$ cat src/rtl/fetch_pkg.sv
// fetch_pkg: shared types and constants for the instruction fetch controller.
package fetch_pkg;
    localparam int XLEN = 32;
    localparam int INSTR_BYTES = 4;
    localparam logic [XLEN-1:0] RESET_VECTOR_DEFAULT = 32'h0000_0000;
    typedef enum logic [2:0] {BOOT, REQ, WAIT, HOLD, DRAIN, HALT} fetch_state_t;
endpackage

$ cat src/rtl/fetch_if.sv
// fetch_if: instruction-memory request/response and decode handoff handshakes.
interface fetch_if;
    import fetch_pkg::*;
    logic            imem_req_valid;
    logic            imem_req_ready;
    logic [XLEN-1:0] imem_req_addr;
    logic            imem_rsp_valid;
    logic [XLEN-1:0] imem_rsp_data;
    logic            inst_valid;
    logic            inst_ready;
    logic [XLEN-1:0] inst_data;
    logic [XLEN-1:0] inst_pc;
    modport master (
        output imem_req_valid, imem_req_addr, inst_valid, inst_data, inst_pc,
        input  imem_req_ready, imem_rsp_valid, imem_rsp_data, inst_ready
    );
    modport slave (
        input  imem_req_valid, imem_req_addr, inst_valid, inst_data, inst_pc,
        output imem_req_ready, imem_rsp_valid, imem_rsp_data, inst_ready
    );
endinterface

$ cat src/rtl/fetch_pc_reg.sv
// fetch_pc_reg: fetch PC register with hold / sequential / redirect update and target alignment check.
module fetch_pc_reg import fetch_pkg::*; #(
    parameter logic [XLEN-1:0] RESET_VECTOR = RESET_VECTOR_DEFAULT
) (
    input  logic            clk,
    input  logic            reset_n,
    input  logic            redirect,
    input  logic [XLEN-1:0] target,
    input  logic            advance,
    output logic [XLEN-1:0] pc,
    output logic            misaligned
);
    assign misaligned = redirect && target[1:0] != 2'b00;

    // a misaligned target leaves the PC untouched so it still names the oldest undelivered instruction
    always_ff @(posedge clk)
        if (!reset_n) pc <= RESET_VECTOR;
        else if (redirect && !misaligned) pc <= target;
        else if (advance) pc <= pc + XLEN'(INSTR_BYTES);
endmodule

$ cat src/rtl/fetch_controller.sv
// fetch_controller: sequences instruction fetch with one outstanding imem request,
// redirect squashing, boot delay and halt/resume.
module fetch_controller import fetch_pkg::*; #(
    parameter logic [XLEN-1:0] RESET_VECTOR = RESET_VECTOR_DEFAULT,
    parameter int              BOOT_DELAY   = 4
) (
    input  logic            clk,
    input  logic            reset_n,
    fetch_if.master         bus,
    input  logic            jump_enable,
    input  logic [XLEN-1:0] jump_target_address,
    input  logic            branch_enable,
    input  logic [XLEN-1:0] branch_address,
    input  logic            halt_req,
    input  logic            resume,
    output logic            halted,
    output logic            fetch_misaligned
);
    localparam int CW = BOOT_DELAY > 1 ? $clog2(BOOT_DELAY) : 1;

    fetch_state_t    state, state_n;
    logic [CW-1:0]   cnt;
    logic            drop, drop_n;
    logic [XLEN-1:0] pc, target, inst_data, inst_pc;
    logic            redirect, mis, apply, stop, accept, rsp, advance, capture, boot_done;

    assign redirect = state inside {REQ, WAIT, HOLD} && (jump_enable || branch_enable);
    assign target   = jump_enable ? jump_target_address : branch_address;

    fetch_pc_reg #(.RESET_VECTOR(RESET_VECTOR)) u_pc (
        .clk        (clk),
        .reset_n    (reset_n),
        .redirect   (redirect),
        .target     (target),
        .advance    (advance),
        .pc         (pc),
        .misaligned (mis)
    );

    // a misaligned redirect behaves exactly like a halt request
    always_comb begin
        apply     = redirect && !mis;
        stop      = state inside {REQ, WAIT, HOLD} && (halt_req || mis);
        accept    = state == REQ && bus.imem_req_ready;
        rsp       = (state == WAIT || state == DRAIN) && bus.imem_rsp_valid;
        advance   = state == HOLD && bus.inst_ready && !stop && !apply;
        capture   = state == WAIT && rsp && !drop && !apply && !stop;
        boot_done = (BOOT_DELAY == 0) || (cnt == CW'(BOOT_DELAY - 1));
        drop_n    = rsp ? 1'b0 : (apply && (state == WAIT || accept)) ? 1'b1 : drop;
    end

    always_comb begin
        state_n = state;
        unique case (state)
            BOOT:    state_n = boot_done ? REQ : BOOT;
            REQ:     state_n = stop ? (accept ? DRAIN : HALT) : accept ? WAIT : REQ;
            WAIT:    state_n = stop ? (rsp ? HALT : DRAIN) : rsp ? ((apply || drop) ? REQ : HOLD) : WAIT;
            HOLD:    state_n = stop ? HALT : (apply || bus.inst_ready) ? REQ : HOLD;
            DRAIN:   state_n = rsp ? HALT : DRAIN;
            HALT:    state_n = (resume && !halt_req) ? REQ : HALT;
            default: state_n = BOOT;
        endcase
    end

    always_ff @(posedge clk)
        if (!reset_n) begin
            state <= BOOT;
            cnt   <= '0;
            drop  <= 1'b0;
        end else begin
            state <= state_n;
            drop  <= drop_n;
            cnt   <= state == BOOT ? cnt + 1'b1 : cnt;
        end

    always_ff @(posedge clk)
        if (!reset_n) begin
            inst_data        <= '0;
            inst_pc          <= '0;
            fetch_misaligned <= 1'b0;
        end else begin
            fetch_misaligned <= mis;
            if (capture) begin
                inst_data <= bus.imem_rsp_data;
                inst_pc   <= pc;
            end
        end

    always_comb begin
        bus.imem_req_valid = state == REQ;
        bus.imem_req_addr  = pc;
        bus.inst_valid     = state == HOLD;
        bus.inst_data      = inst_data;
        bus.inst_pc        = inst_pc;
        halted             = state == HALT;
    end
endmodule

$ cat src/flat_wrapper.sv
// flat-port wrapper written by rule: the top's interface ports become plain ports
module fetch_controller_flat import fetch_pkg::*;
#(
    parameter logic [XLEN-1:0] RESET_VECTOR = RESET_VECTOR_DEFAULT,
    parameter int              BOOT_DELAY   = 4
)
  (clk, reset_n, jump_enable, jump_target_address, branch_enable, branch_address, halt_req, resume, halted, fetch_misaligned, bus_imem_req_valid, bus_imem_req_addr, bus_inst_valid, bus_inst_data, bus_inst_pc, bus_imem_req_ready, bus_imem_rsp_valid, bus_imem_rsp_data, bus_inst_ready);
  fetch_if bus_i ();
  input  logic clk;
  input  logic reset_n;
  input  logic jump_enable;
  input  logic [XLEN-1:0] jump_target_address;
  input  logic branch_enable;
  input  logic [XLEN-1:0] branch_address;
  input  logic halt_req;
  input  logic resume;
  output logic halted;
  output logic fetch_misaligned;
  output wire logic [$bits(bus_i.imem_req_valid)-1:0] bus_imem_req_valid;
  output wire logic [$bits(bus_i.imem_req_addr)-1:0] bus_imem_req_addr;
  output wire logic [$bits(bus_i.inst_valid)-1:0] bus_inst_valid;
  output wire logic [$bits(bus_i.inst_data)-1:0] bus_inst_data;
  output wire logic [$bits(bus_i.inst_pc)-1:0] bus_inst_pc;
  input wire logic [$bits(bus_i.imem_req_ready)-1:0] bus_imem_req_ready;
  input wire logic [$bits(bus_i.imem_rsp_valid)-1:0] bus_imem_rsp_valid;
  input wire logic [$bits(bus_i.imem_rsp_data)-1:0] bus_imem_rsp_data;
  input wire logic [$bits(bus_i.inst_ready)-1:0] bus_inst_ready;
  assign bus_imem_req_valid = bus_i.imem_req_valid;
  assign bus_imem_req_addr = bus_i.imem_req_addr;
  assign bus_inst_valid = bus_i.inst_valid;
  assign bus_inst_data = bus_i.inst_data;
  assign bus_inst_pc = bus_i.inst_pc;
  assign bus_i.imem_req_ready = bus_imem_req_ready;
  assign bus_i.imem_rsp_valid = bus_imem_rsp_valid;
  assign bus_i.imem_rsp_data = bus_imem_rsp_data;
  assign bus_i.inst_ready = bus_inst_ready;
  fetch_controller #(.RESET_VECTOR(RESET_VECTOR), .BOOT_DELAY(BOOT_DELAY)) u_core (.clk(clk), .reset_n(reset_n), .bus(bus_i), .jump_enable(jump_enable), .jump_target_address(jump_target_address), .branch_enable(branch_enable), .branch_address(branch_address), .halt_req(halt_req), .resume(resume), .halted(halted), .fetch_misaligned(fetch_misaligned));
endmodule
$ cat config.mk
export PLATFORM = asap7
export DESIGN_NAME = fetch_controller_flat
export DESIGN_NICKNAME = d
export VERILOG_FILES = /design/src/rtl/fetch_pkg.sv /design/src/rtl/fetch_if.sv /design/src/rtl/fetch_pc_reg.sv /design/src/rtl/fetch_controller.sv /design/src/flat_wrapper.sv
export SDC_FILE = /design/constraint.sdc
export NUM_CORES = 1
export LEC_CHECK = 0
export ABC_CLOCK_PERIOD_IN_PS = 460
export BUFFER_PORTS_ARGS = -buffer_cell BUFx2_ASAP7_75t_R
export CORE_ASPECT_RATIO = 1.5
export CORE_UTILIZATION = 35
export CORNER = BC
export CTS_CLUSTER_DIAMETER = 20
export DETAILED_ROUTE_END_ITERATION = 7
export PLACE_DENSITY = 0.63
export SYNTH_ARGS = -nofsm -noshare
export SYNTH_HDL_FRONTEND = slang
export SYNTH_SLANG_ARGS = --single-unit
$ cat constraint.sdc
# times in ps, capacitances in fF
create_clock -name clk -period 460 [get_ports clk]
set_clock_uncertainty 15 [all_clocks]
set_input_delay 46 -clock clk [delete_from_list [all_inputs] [get_ports clk]]
set_output_delay 46 -clock clk [all_outputs]
set_load 1 [all_outputs]
==> results.txt, run 1 <==
Vias in the first global route: 5876
Post-CTS Setup Inserts: 0
Die area: 283 µm²
#FFs+latches synth: 99
Syn Area/Cell: 0.119 µm²
Net Sw Frac: 0.289
Req. time, crit path: 486 ps
Wire per inst: 1.97 µm
Vias: 6235
DPL Wire Length: 1460 µm
Syn. warnings: 1
Fin crit share: 0.731
IO Count: 205
Final setup violation count: 0
Core ar.: 215 µm²
Gr usage total: 0.0825
Fin. Hold Viols: 0
Seq pwr share: 0.514
Initial DRC count: 115
Syn-to-layout area delta: 25.1%
Port buffer count: 200
Clk root buf: BUFx4
Worst slew margin: 0.462
R2r endpoint: u_core.bus.inst_pc[29]
Final ANT Viol Nets: 0
# clock sinks: 99
Reg area: 28.9 µm²
R2r setup slk: 124 ps
Multi-input logic area: 39.0 µm²
Fillcell total: 1159
Global-route wire length before repair: 2980 µm
Crit-path max FO: 37
Commonest non-fill, non-tap cell in the layout: BUFx2
Num rows: 66
CTS Buffer Depth: 2
Cell Pwr Density: 8000 nW/µm²
TritonCTS clock tree: done
Critical Path End Type: register
Synthesized area: 76.5 µm²
Max-cap violations: 0
M4 WL: 202 µm
Drt pass-1 iters: 4
Die Width: 14.1 µm
Origin of the worst setup path: u_core.state[2]
Worst slew pin tran: 172 ps
Cell Area, Placed: 92.0 µm²
CP arrival: 363 ps
M2 wire length: 731 µm
Max-slew violations: 0
Startpoint types: register
Fmax: 2970 MHz
LEAKAGE: 62.1 nW
Worst reg-to-reg path cell count: 5
Starting Density: 0.356
Clock share of power: 0.223
Post-synthesis sequential area ratio: 0.378
Inserted Clock Buffers: 9
Pin count of the biggest net entering global routing: 69
Die Ht: 20.1 µm
Gpl congestion: 0.551
Vias per cell: 6.36
Finished layout cell area: 95.7 µm²
Total grt overflow: 0
Clk Latency, worst-skew pair: 50 ps
M3 wire length: 916 µm
Crit Path Class: register to register
Tmin final: 336 ps
RSZ-0062 raised after global routing: false
FF-to-FF Start: u_core.state[2]
Min-delay worst type: primary input to register
DRC Markers: 0
Distinct cells, synth: 30
Fraction of layout cells with a size suffix above 1: 0.499
Setup crit end: u_core.bus.inst_pc[29]
Yosys top cell by area: DFFHQNx1
Worst vdd ir: 0.00173 V
Nets@finish: 950
Sw Pwr: 0.221 mW
Internal power: 0.545 mW
CTS clk-pin slew, worst paths: 21 ps
Final TNS setup: 0 ps
H-Tree Depth: 3
Post-Route WL: 1940 µm
Ranking of synthesized cells by area: DFFHQNx1 (38%), OA211x2 (12%), NAND2x1 (8.1%), INVx1 (6.2%), OA21x2 (4.9%)
Outcome: complete, no violations
Combinational power share: 0.263
Synthesized instance count: 643
Ant diodes: 0
Commonest non-fill, non-tap cells in the layout: BUFx2 (235), INVx1 (109), DFFHQNx1 (99)
Synth top area share: 0.378
[sequential cells by signal, summed over array words and instances, names as in the netlist]
name and flops:
u_core.bus.inst_data 32, u_core.bus.inst_pc 30, u_core.cnt 2, u_core.drop 1, u_core.fetch_misaligned 1, u_core.state 3
u_core.u_pc.pc 30
[worst max-delay path: stages (launching register included)]
cell and delay (ps):
DFFHQNx1 68, OA211x2 61, OR4x2 72, BUFx6f 39, NAND2x1 14, OA211x2 21
[repair_timing]
item,CTS,global route
hold buffers,32,0
gates resized for setup,0,0
setup endpoints to repair,0,0
endpoints found under the hold margin,32,0
[layout make-up]
cell class              count  area share
well taps                 132      0.0402
tie cells                   4     0.00183
flip-flops and latches     99       0.302
inverters                 109      0.0498
clock buffers              13      0.0131
multi-input cells         383       0.408
clock inverters             2     0.00152
repair buffers            239       0.184
[power by group through the flow]
stage               combinational [mW]  sequential [mW]  clock (mW)
floorplan                        0.151            0.400           0
global placement                 0.195            0.408           0
finish                           0.201            0.394       0.170
detailed placement               0.196            0.408           0
global route                     0.212            0.396       0.183
CTS                              0.203            0.394       0.174
[synth_stat cells]
master and instances:
INVx1 109, NAND2x1 71, AO221x1 10, NOR2x1 12, NOR3x1 7, AND5x1 2, OR5x1 5, NAND3x1 1
AO21x1 41, AO32x1 4, OA22x2 1, OA21x2 37, AND3x1 17, XNOR2x2 6, OA211x2 80, OR4x1 10
TIELOx1 1, OR2x2 7, AND4x1 4, DFFHQNx1 99, BUFx2 49, XNOR2x1 1, BUFx3 1, AOI21x1 3
BUFx6f 1, OR3x1 21, OR3x2 2, AND2x2 35, XOR2x2 1, OAI21x1 5
[logic make-up after synthesis]
family | share of synthesized area
buffers and inverters | 0.112
XOR/XNOR | 0.0170
other | 0.000572
flip-flops | 0.378
AND/OR/NAND/NOR | 0.235
AO/OA/AOI/OAI | 0.258
[per-layer routing]
metal,GRT usage,share of wire,vias up
M7,0,0,-
M6,0,0,0
M2,0.179,0.38,3223
M1,-,-,2555
M4,0.0336,0.10,95
M5,0.0310,0.043,0
M3,0.161,0.47,362
[worst min-delay path by stage]
stage                                  from                end  slack (ps)  depth (start not counted)
final                              halt_req    u_core.state[1]           6                          3
after global routing               halt_req    u_core.state[1]           2                          3
after CTS                          halt_req    u_core.state[1]           3                          3
after detailed placement      u_core.cnt[1]      u_core.cnt[1]          34                          3
after global placement        u_core.cnt[1]      u_core.cnt[1]          34                          3
after floorplan           u_core.u_pc.pc[6]  u_core.u_pc.pc[6]          32                          2
[metrics by stage]
stage	setup WS, ps	std cells	util	total power [mW]	hold WS [ps]
global route	118	981	0.446	0.791	2.02
global placement	133	934	0.429	0.603	33.8
floorplan	204	646	-	0.551	31.6
detailed placement	129	934	0.429	0.604	34.1
CTS	135	981	0.446	0.771	3.26
finish	124	981	0.446	0.766	5.98
(Power assumes the default switching activity.)
==> run 2: changes to the inputs <==
Settings changed: ABC_CLOCK_PERIOD_IN_PS 460 to 353.
Clock period 460 ps to 353 ps, I/O delays scaled along.
==> run 2 against run 1 <==
Against the previous run:
- cell count up 4.4%
- sequential share of layout area down 1.2 points
- sequential power up 30%
- final area up 4.1%
- power up 42%
- register-to-register slack worse by 69 ps
- clock power up 76%
- die area unchanged
- global-route usage up 0.28 points
- utilization up 1.8 points
- worst hold slack worse by 3.4 ps
==> results.txt, run 2 (same netlist as run 1, synthesis figures left out) <==
Worst hold path depth: 4
Tmin final: 299 ps
CTS Buffer Depth: 2
TritonCTS clock tree: done
Starting Density: 0.356
Crit-path max FO: 68
Ant diodes: 0
Gpl congestion: 0.573
Worst vdd ir: 0.00324 V
Reg with most FFs: u_core.bus.inst_data
Worst Hold Path EP: u_core.fetch_misaligned
Core ar.: 215 µm²
Gr usage total: 0.0853
Nets@finish: 993
DRC Markers: 0
# clock sinks: 99
Worst slew margin: 0.544
Wire per inst: 1.92 µm
Worst reg-to-reg path cell count: 5
Num rows: 66
Final setup violation count: 0
CTS clk-pin slew, worst paths: 23 ps
CP arrival: 326 ps
Final TNS setup: 0 ps
Pin count of the biggest net entering global routing: 69
R2r setup slk: 54 ps
Crit Path Class: register to register
Syn-to-layout area delta: 30.3%
Final ANT Viol Nets: 0
Hold Crit Start: branch_address[1]
Drt pass-1 iters: 3
Worst slew pin tran: 146 ps
Req. time, crit path: 381 ps
Max-slew violations: 0
Vias: 6476
Max FFs per register: 32
Fin. Hold Viols: 0
Initial DRC count: 184
Die Width: 14.1 µm
Inserted Clock Buffers: 9
M2 wire length: 741 µm
Cts repair resizes: 0
RSZ-0062 raised after global routing: false
IO Count: 205
Top flop regs: u_core.bus.inst_data (32), u_core.bus.inst_pc (30), u_core.u_pc.pc (30)
Startpoint types: register
Max-cap violations: 0
Vias in the first global route: 6142
Outcome: complete, no violations
Commonest non-fill, non-tap cell in the layout: BUFx2
Total power: 1.09 mW
Clk root buf: BUFx4
Port buffer count: 200
H-Tree Depth: 3
LEAKAGE: 65.0 nW
Die area: 283 µm²
DPL Wire Length: 1460 µm
Commonest non-fill, non-tap cells in the layout: BUFx2 (272), INVx1 (109), DFFHQNx1 (99)
Clk Latency, worst-skew pair: 50 ps
Total grt overflow: 0
Die Ht: 20.1 µm
Fmax: 3350 MHz
R2r endpoint: u_core.bus.inst_pc[6]
FF-to-FF Start: u_core.state[2]
M3 wire length: 945 µm
Post-Route WL: 1970 µm
M4 WL: 197 µm
Global-route wire length before repair: 3100 µm
Min-delay worst type: primary input to register
Vias per cell: 6.32
Critical Path End Type: register
Fin crit share: 0.846
Fraction of layout cells with a size suffix above 1: 0.524
Cell Pwr Density: 10900 nW/µm²
## run 2: metrics by stage
| step | area (µm²) | util | setup slack [ps] | hold WS, ps | instances |
|---|---|---|---|---|---|
| detailed placement | 92.2 | 0.430 | 67.1 | 34.7 | 937 |
| floorplan | 76.6 | - | 107 | 31.4 | 646 |
| CTS | 99.6 | 0.464 | 71.4 | 0.526 | 1023 |
| finish | 99.6 | 0.464 | 54.5 | 2.59 | 1024 |
| global placement | 92.2 | 0.430 | 70.9 | 34.3 | 937 |
| global route | 99.6 | 0.464 | 50.3 | 1.22 | 1024 |
## run 2: worst max-delay path by stage
stage | start | to | slack, ps | depth (start not counted)
CTS | u_core.state[2] | u_core.bus.inst_pc[5] | 71 | 5
detailed placement | jump_enable | u_core.u_pc.pc[14] | 67 | 7
floorplan | u_core.u_pc.pc[3] | u_core.u_pc.pc[26] | 107 | 8
finish | u_core.state[2] | u_core.bus.inst_pc[6] | 54 | 5
global route | u_core.state[2] | u_core.bus.inst_pc[5] | 50 | 5
global placement | jump_enable | u_core.u_pc.pc[14] | 71 | 7
## run 2: routing by layer
| layer | track usage | part of all wire |
|---|---|---|
| M7 | 0 | 0 |
| M6 | 0 | 0 |
| M5 | 0.0294 | 0.041 |
| M4 | 0.0315 | 0.10 |
| M3 | 0.171 | 0.48 |
| M2 | 0.184 | 0.38 |
## run 2: worst max-delay path, stage by stage, from the launching register on
cell	delay (ps)
DFFHQNx1	68
OA211x2	61
OR4x2	44
BUFx6f	33
NAND2x1	19
OA211x2	22
## run 2: power by group
part | switching (mW) | internal [mW]
registers | 0.0318 | 0.481
clock network | 0.148 | 0.153
logic | 0.119 | 0.154
total | 0.298 | 0.788
## run 2: cell type report
cell class | count | area (µm²)
inverters | 109 | 4.77
clock inverters | 1 | 0.102
clock buffers | 14 | 2.06
flip-flops and latches | 99 | 28.9
fillers | 1148 | 115
repair buffers | 282 | 20.8
tie cells | 4 | 0.175
well taps | 132 | 3.85
multi-input cells | 383 | 39.0
## run 2: repair_timing
| item | CTS | global route |
|---|---|---|
| setup buffers | 0 | 0 |
| setup endpoints to repair | 0 | 0 |
| endpoints found under the hold margin | 38 | 1 |
| hold buffers | 71 | 1 |
==> run 3: changes to the inputs <==
Settings changed: ABC_CLOCK_PERIOD_IN_PS 353 to 270, PLACE_DENSITY 0.63 to 0.65.
Clock period 353 ps to 270 ps, I/O delays scaled along.
==> run 3 against run 2 <==
Against the previous run:
- count of clock-buffer cells in the layout unchanged
- register-to-register slack worse by 41 ps
- sequential cell count unchanged
- maximum frequency up 17%
- power up 30%
- critical path depth up 3
- final area up 3.6%
==> results.txt, run 3 (same netlist as run 1, synthesis figures left out) <==
Cell Pwr Density: 13700 nW/µm²
Reg with most FFs: u_core.bus.inst_data
CP Depth: 8
Clk Latency, worst-skew pair: 51 ps
Die Width: 14.1 µm
Final TNS setup: 0 ps
LEAKAGE: 69.3 nW
Vias in the first global route: 6364
Critical Path End Type: register
Crit Path Class: register to register
Fin. Hold Viols: 0
Vias per cell: 6.36
Final ANT Viol Nets: 0
Die Ht: 20.1 µm
Setup crit end: u_core.state[1]
Global-route wire length before repair: 3130 µm
Final setup margin: 14.0 ps
Wire per inst: 1.91 µm
Fraction of layout cells with a size suffix above 1: 0.546
Hold_buf cts: 91
Cts repair resizes: 0
Fmax: 3910 MHz
Buf/Inv on CP: 2
M4 WL: 190 µm
Commonest non-fill, non-tap cell in the layout: BUFx2
Ant diodes: 0
RSZ-0062 raised after global routing: false
Crit-path max FO: 16
Outcome: complete, no violations
Initial DRC count: 184
Largest delay share family, worst path: compound AO/OA/AOI/OAI gates
Gr usage total: 0.0864
Commonest non-fill, non-tap cells in the layout: BUFx2 (298), INVx1 (109), DFFHQNx1 (99)
M3 wire length: 1010 µm
Tmin final: 256 ps
Total grt overflow: 0
Nets@finish: 1037
Worst reg-to-reg path cell count: 8
Port buffer count: 200
H-Tree Depth: 3
Req. time, crit path: 301 ps
Multi-input logic area: 39.0 µm²
Clk root buf: BUFx4
Worst slew pin tran: 114 ps
Top flop regs: u_core.bus.inst_data (32), u_core.bus.inst_pc (30), u_core.u_pc.pc (30)
CTS clk-pin slew, worst paths: 23 ps
IO Count: 205
Worst path slowest cell: DFFHQNx1
Core ar.: 215 µm²
Max-slew violations: 0
Gpl congestion: 0.565
FF-to-FF Start: u_core.state[1]
Origin of the worst setup path: u_core.state[1]
Worst slew margin: 0.642
Fillcell total: 1126
Max FFs per register: 32
Startpoint types: register
Max incr delay on CP: 51 ps
Fin crit share: 0.948
Top Layer Used: M5
Pin count of the biggest net entering global routing: 45
TritonCTS clock tree: done
Worst vdd ir: 0.00464 V
# clock sinks: 99
CTS Buffer Depth: 2
Post-Route WL: 2040 µm
Total power: 1.41 mW
Crit path cell chain: NAND2x1, OA211x2, NAND2x1, BUFx3, AO21x1, AO221x1, AND4x1, BUFx2
Drt pass-1 iters: 4
Most used cell, CP: NAND2x1
DRC Markers: 0
Inserted Clock Buffers: 9
Syn-to-layout area delta: 35.0%
R2r setup slk: 14 ps
Die area: 283 µm²
Num rows: 66
Pre-CTS setup slack: 22.1 ps
Starting Density: 0.356
M2 wire length: 745 µm
Final setup violation count: 0
Post-CTS Setup Inserts: 0
Reg area: 28.9 µm²
Vias: 6801
Min-delay worst type: primary input to register
CP arrival: 287 ps
Max-cap violations: 0
R2r endpoint: u_core.state[1]
DPL Wire Length: 1550 µm
-- run 3: changes by cell type in the layout (fill, tap and decap cells not counted), sizes merged --
cell,previous run,this run
INV,110,111
BUF,296,340
-- run 3: metrics by stage --
stage | util | cells | hold slack (ps) | area (µm²)
after CTS | 0.479 | 1064 | 0.496 | 103
after global routing | 0.481 | 1069 | 0.178 | 103
after global placement | 0.440 | 957 | 34.0 | 94.3
final | 0.481 | 1069 | 2.68 | 103
after floorplan | - | 646 | 23.1 | 76.6
after detailed placement | 0.440 | 957 | 34.5 | 94.3
-- run 3: how the worst min path moves through the flow --
stage / from / endpoint / slack (ps) / cells after the start
after floorplan: bus_imem_rsp_data[0] / u_core.bus.inst_data[0] / 23 / 1
after global placement: u_core.cnt[1] / u_core.cnt[1] / 34 / 3
after detailed placement: bus_imem_rsp_data[13] / u_core.bus.inst_data[13] / 35 / 2
after CTS: bus_imem_rsp_data[27] / u_core.bus.inst_data[27] / 0.5 / 4
after global routing: bus_imem_rsp_data[22] / u_core.bus.inst_data[22] / 0.2 / 4
final: jump_target_address[0] / u_core.fetch_misaligned / 3 / 5
-- run 3: layer usage --
metal,up-vias,GRT usage
M1,2730,-
M2,3584,0.175
M3,379,0.180
M4,108,0.0316
M5,0,0.0337
M6,0,0
M7,-,0
-- run 3: layout make-up --
class / instances / area share
clock inverter: 2 / 0.00169
timing repair buffer: 326 / 0.239
tie: 4 / 0.00169
inverter: 109 / 0.0462
clock buffer: 14 / 0.0168
multi-input combinational: 383 / 0.378
tap: 132 / 0.0373
sequential: 99 / 0.280
-- run 3: where the power goes --
part / total [mW] / switching, mW / leakage, nW / internal [mW]
combinational: 0.393 / 0.173 / 51.4 / 0.220
sequential: 0.662 / 0.0329 / 16.3 / 0.629
clock: 0.356 / 0.195 / 1.53 / 0.161
total: 1.41 / 0.401 / 69.3 / 1.01
-- run 3: worst min-delay path, delay by kind of cell --
| kind | cells | cell delay [ps] |
|---|---|---|
| buf+inv | 2 | 25 |
| simple gates | 2 | 20 |
| compound gates | 1 | 10 |
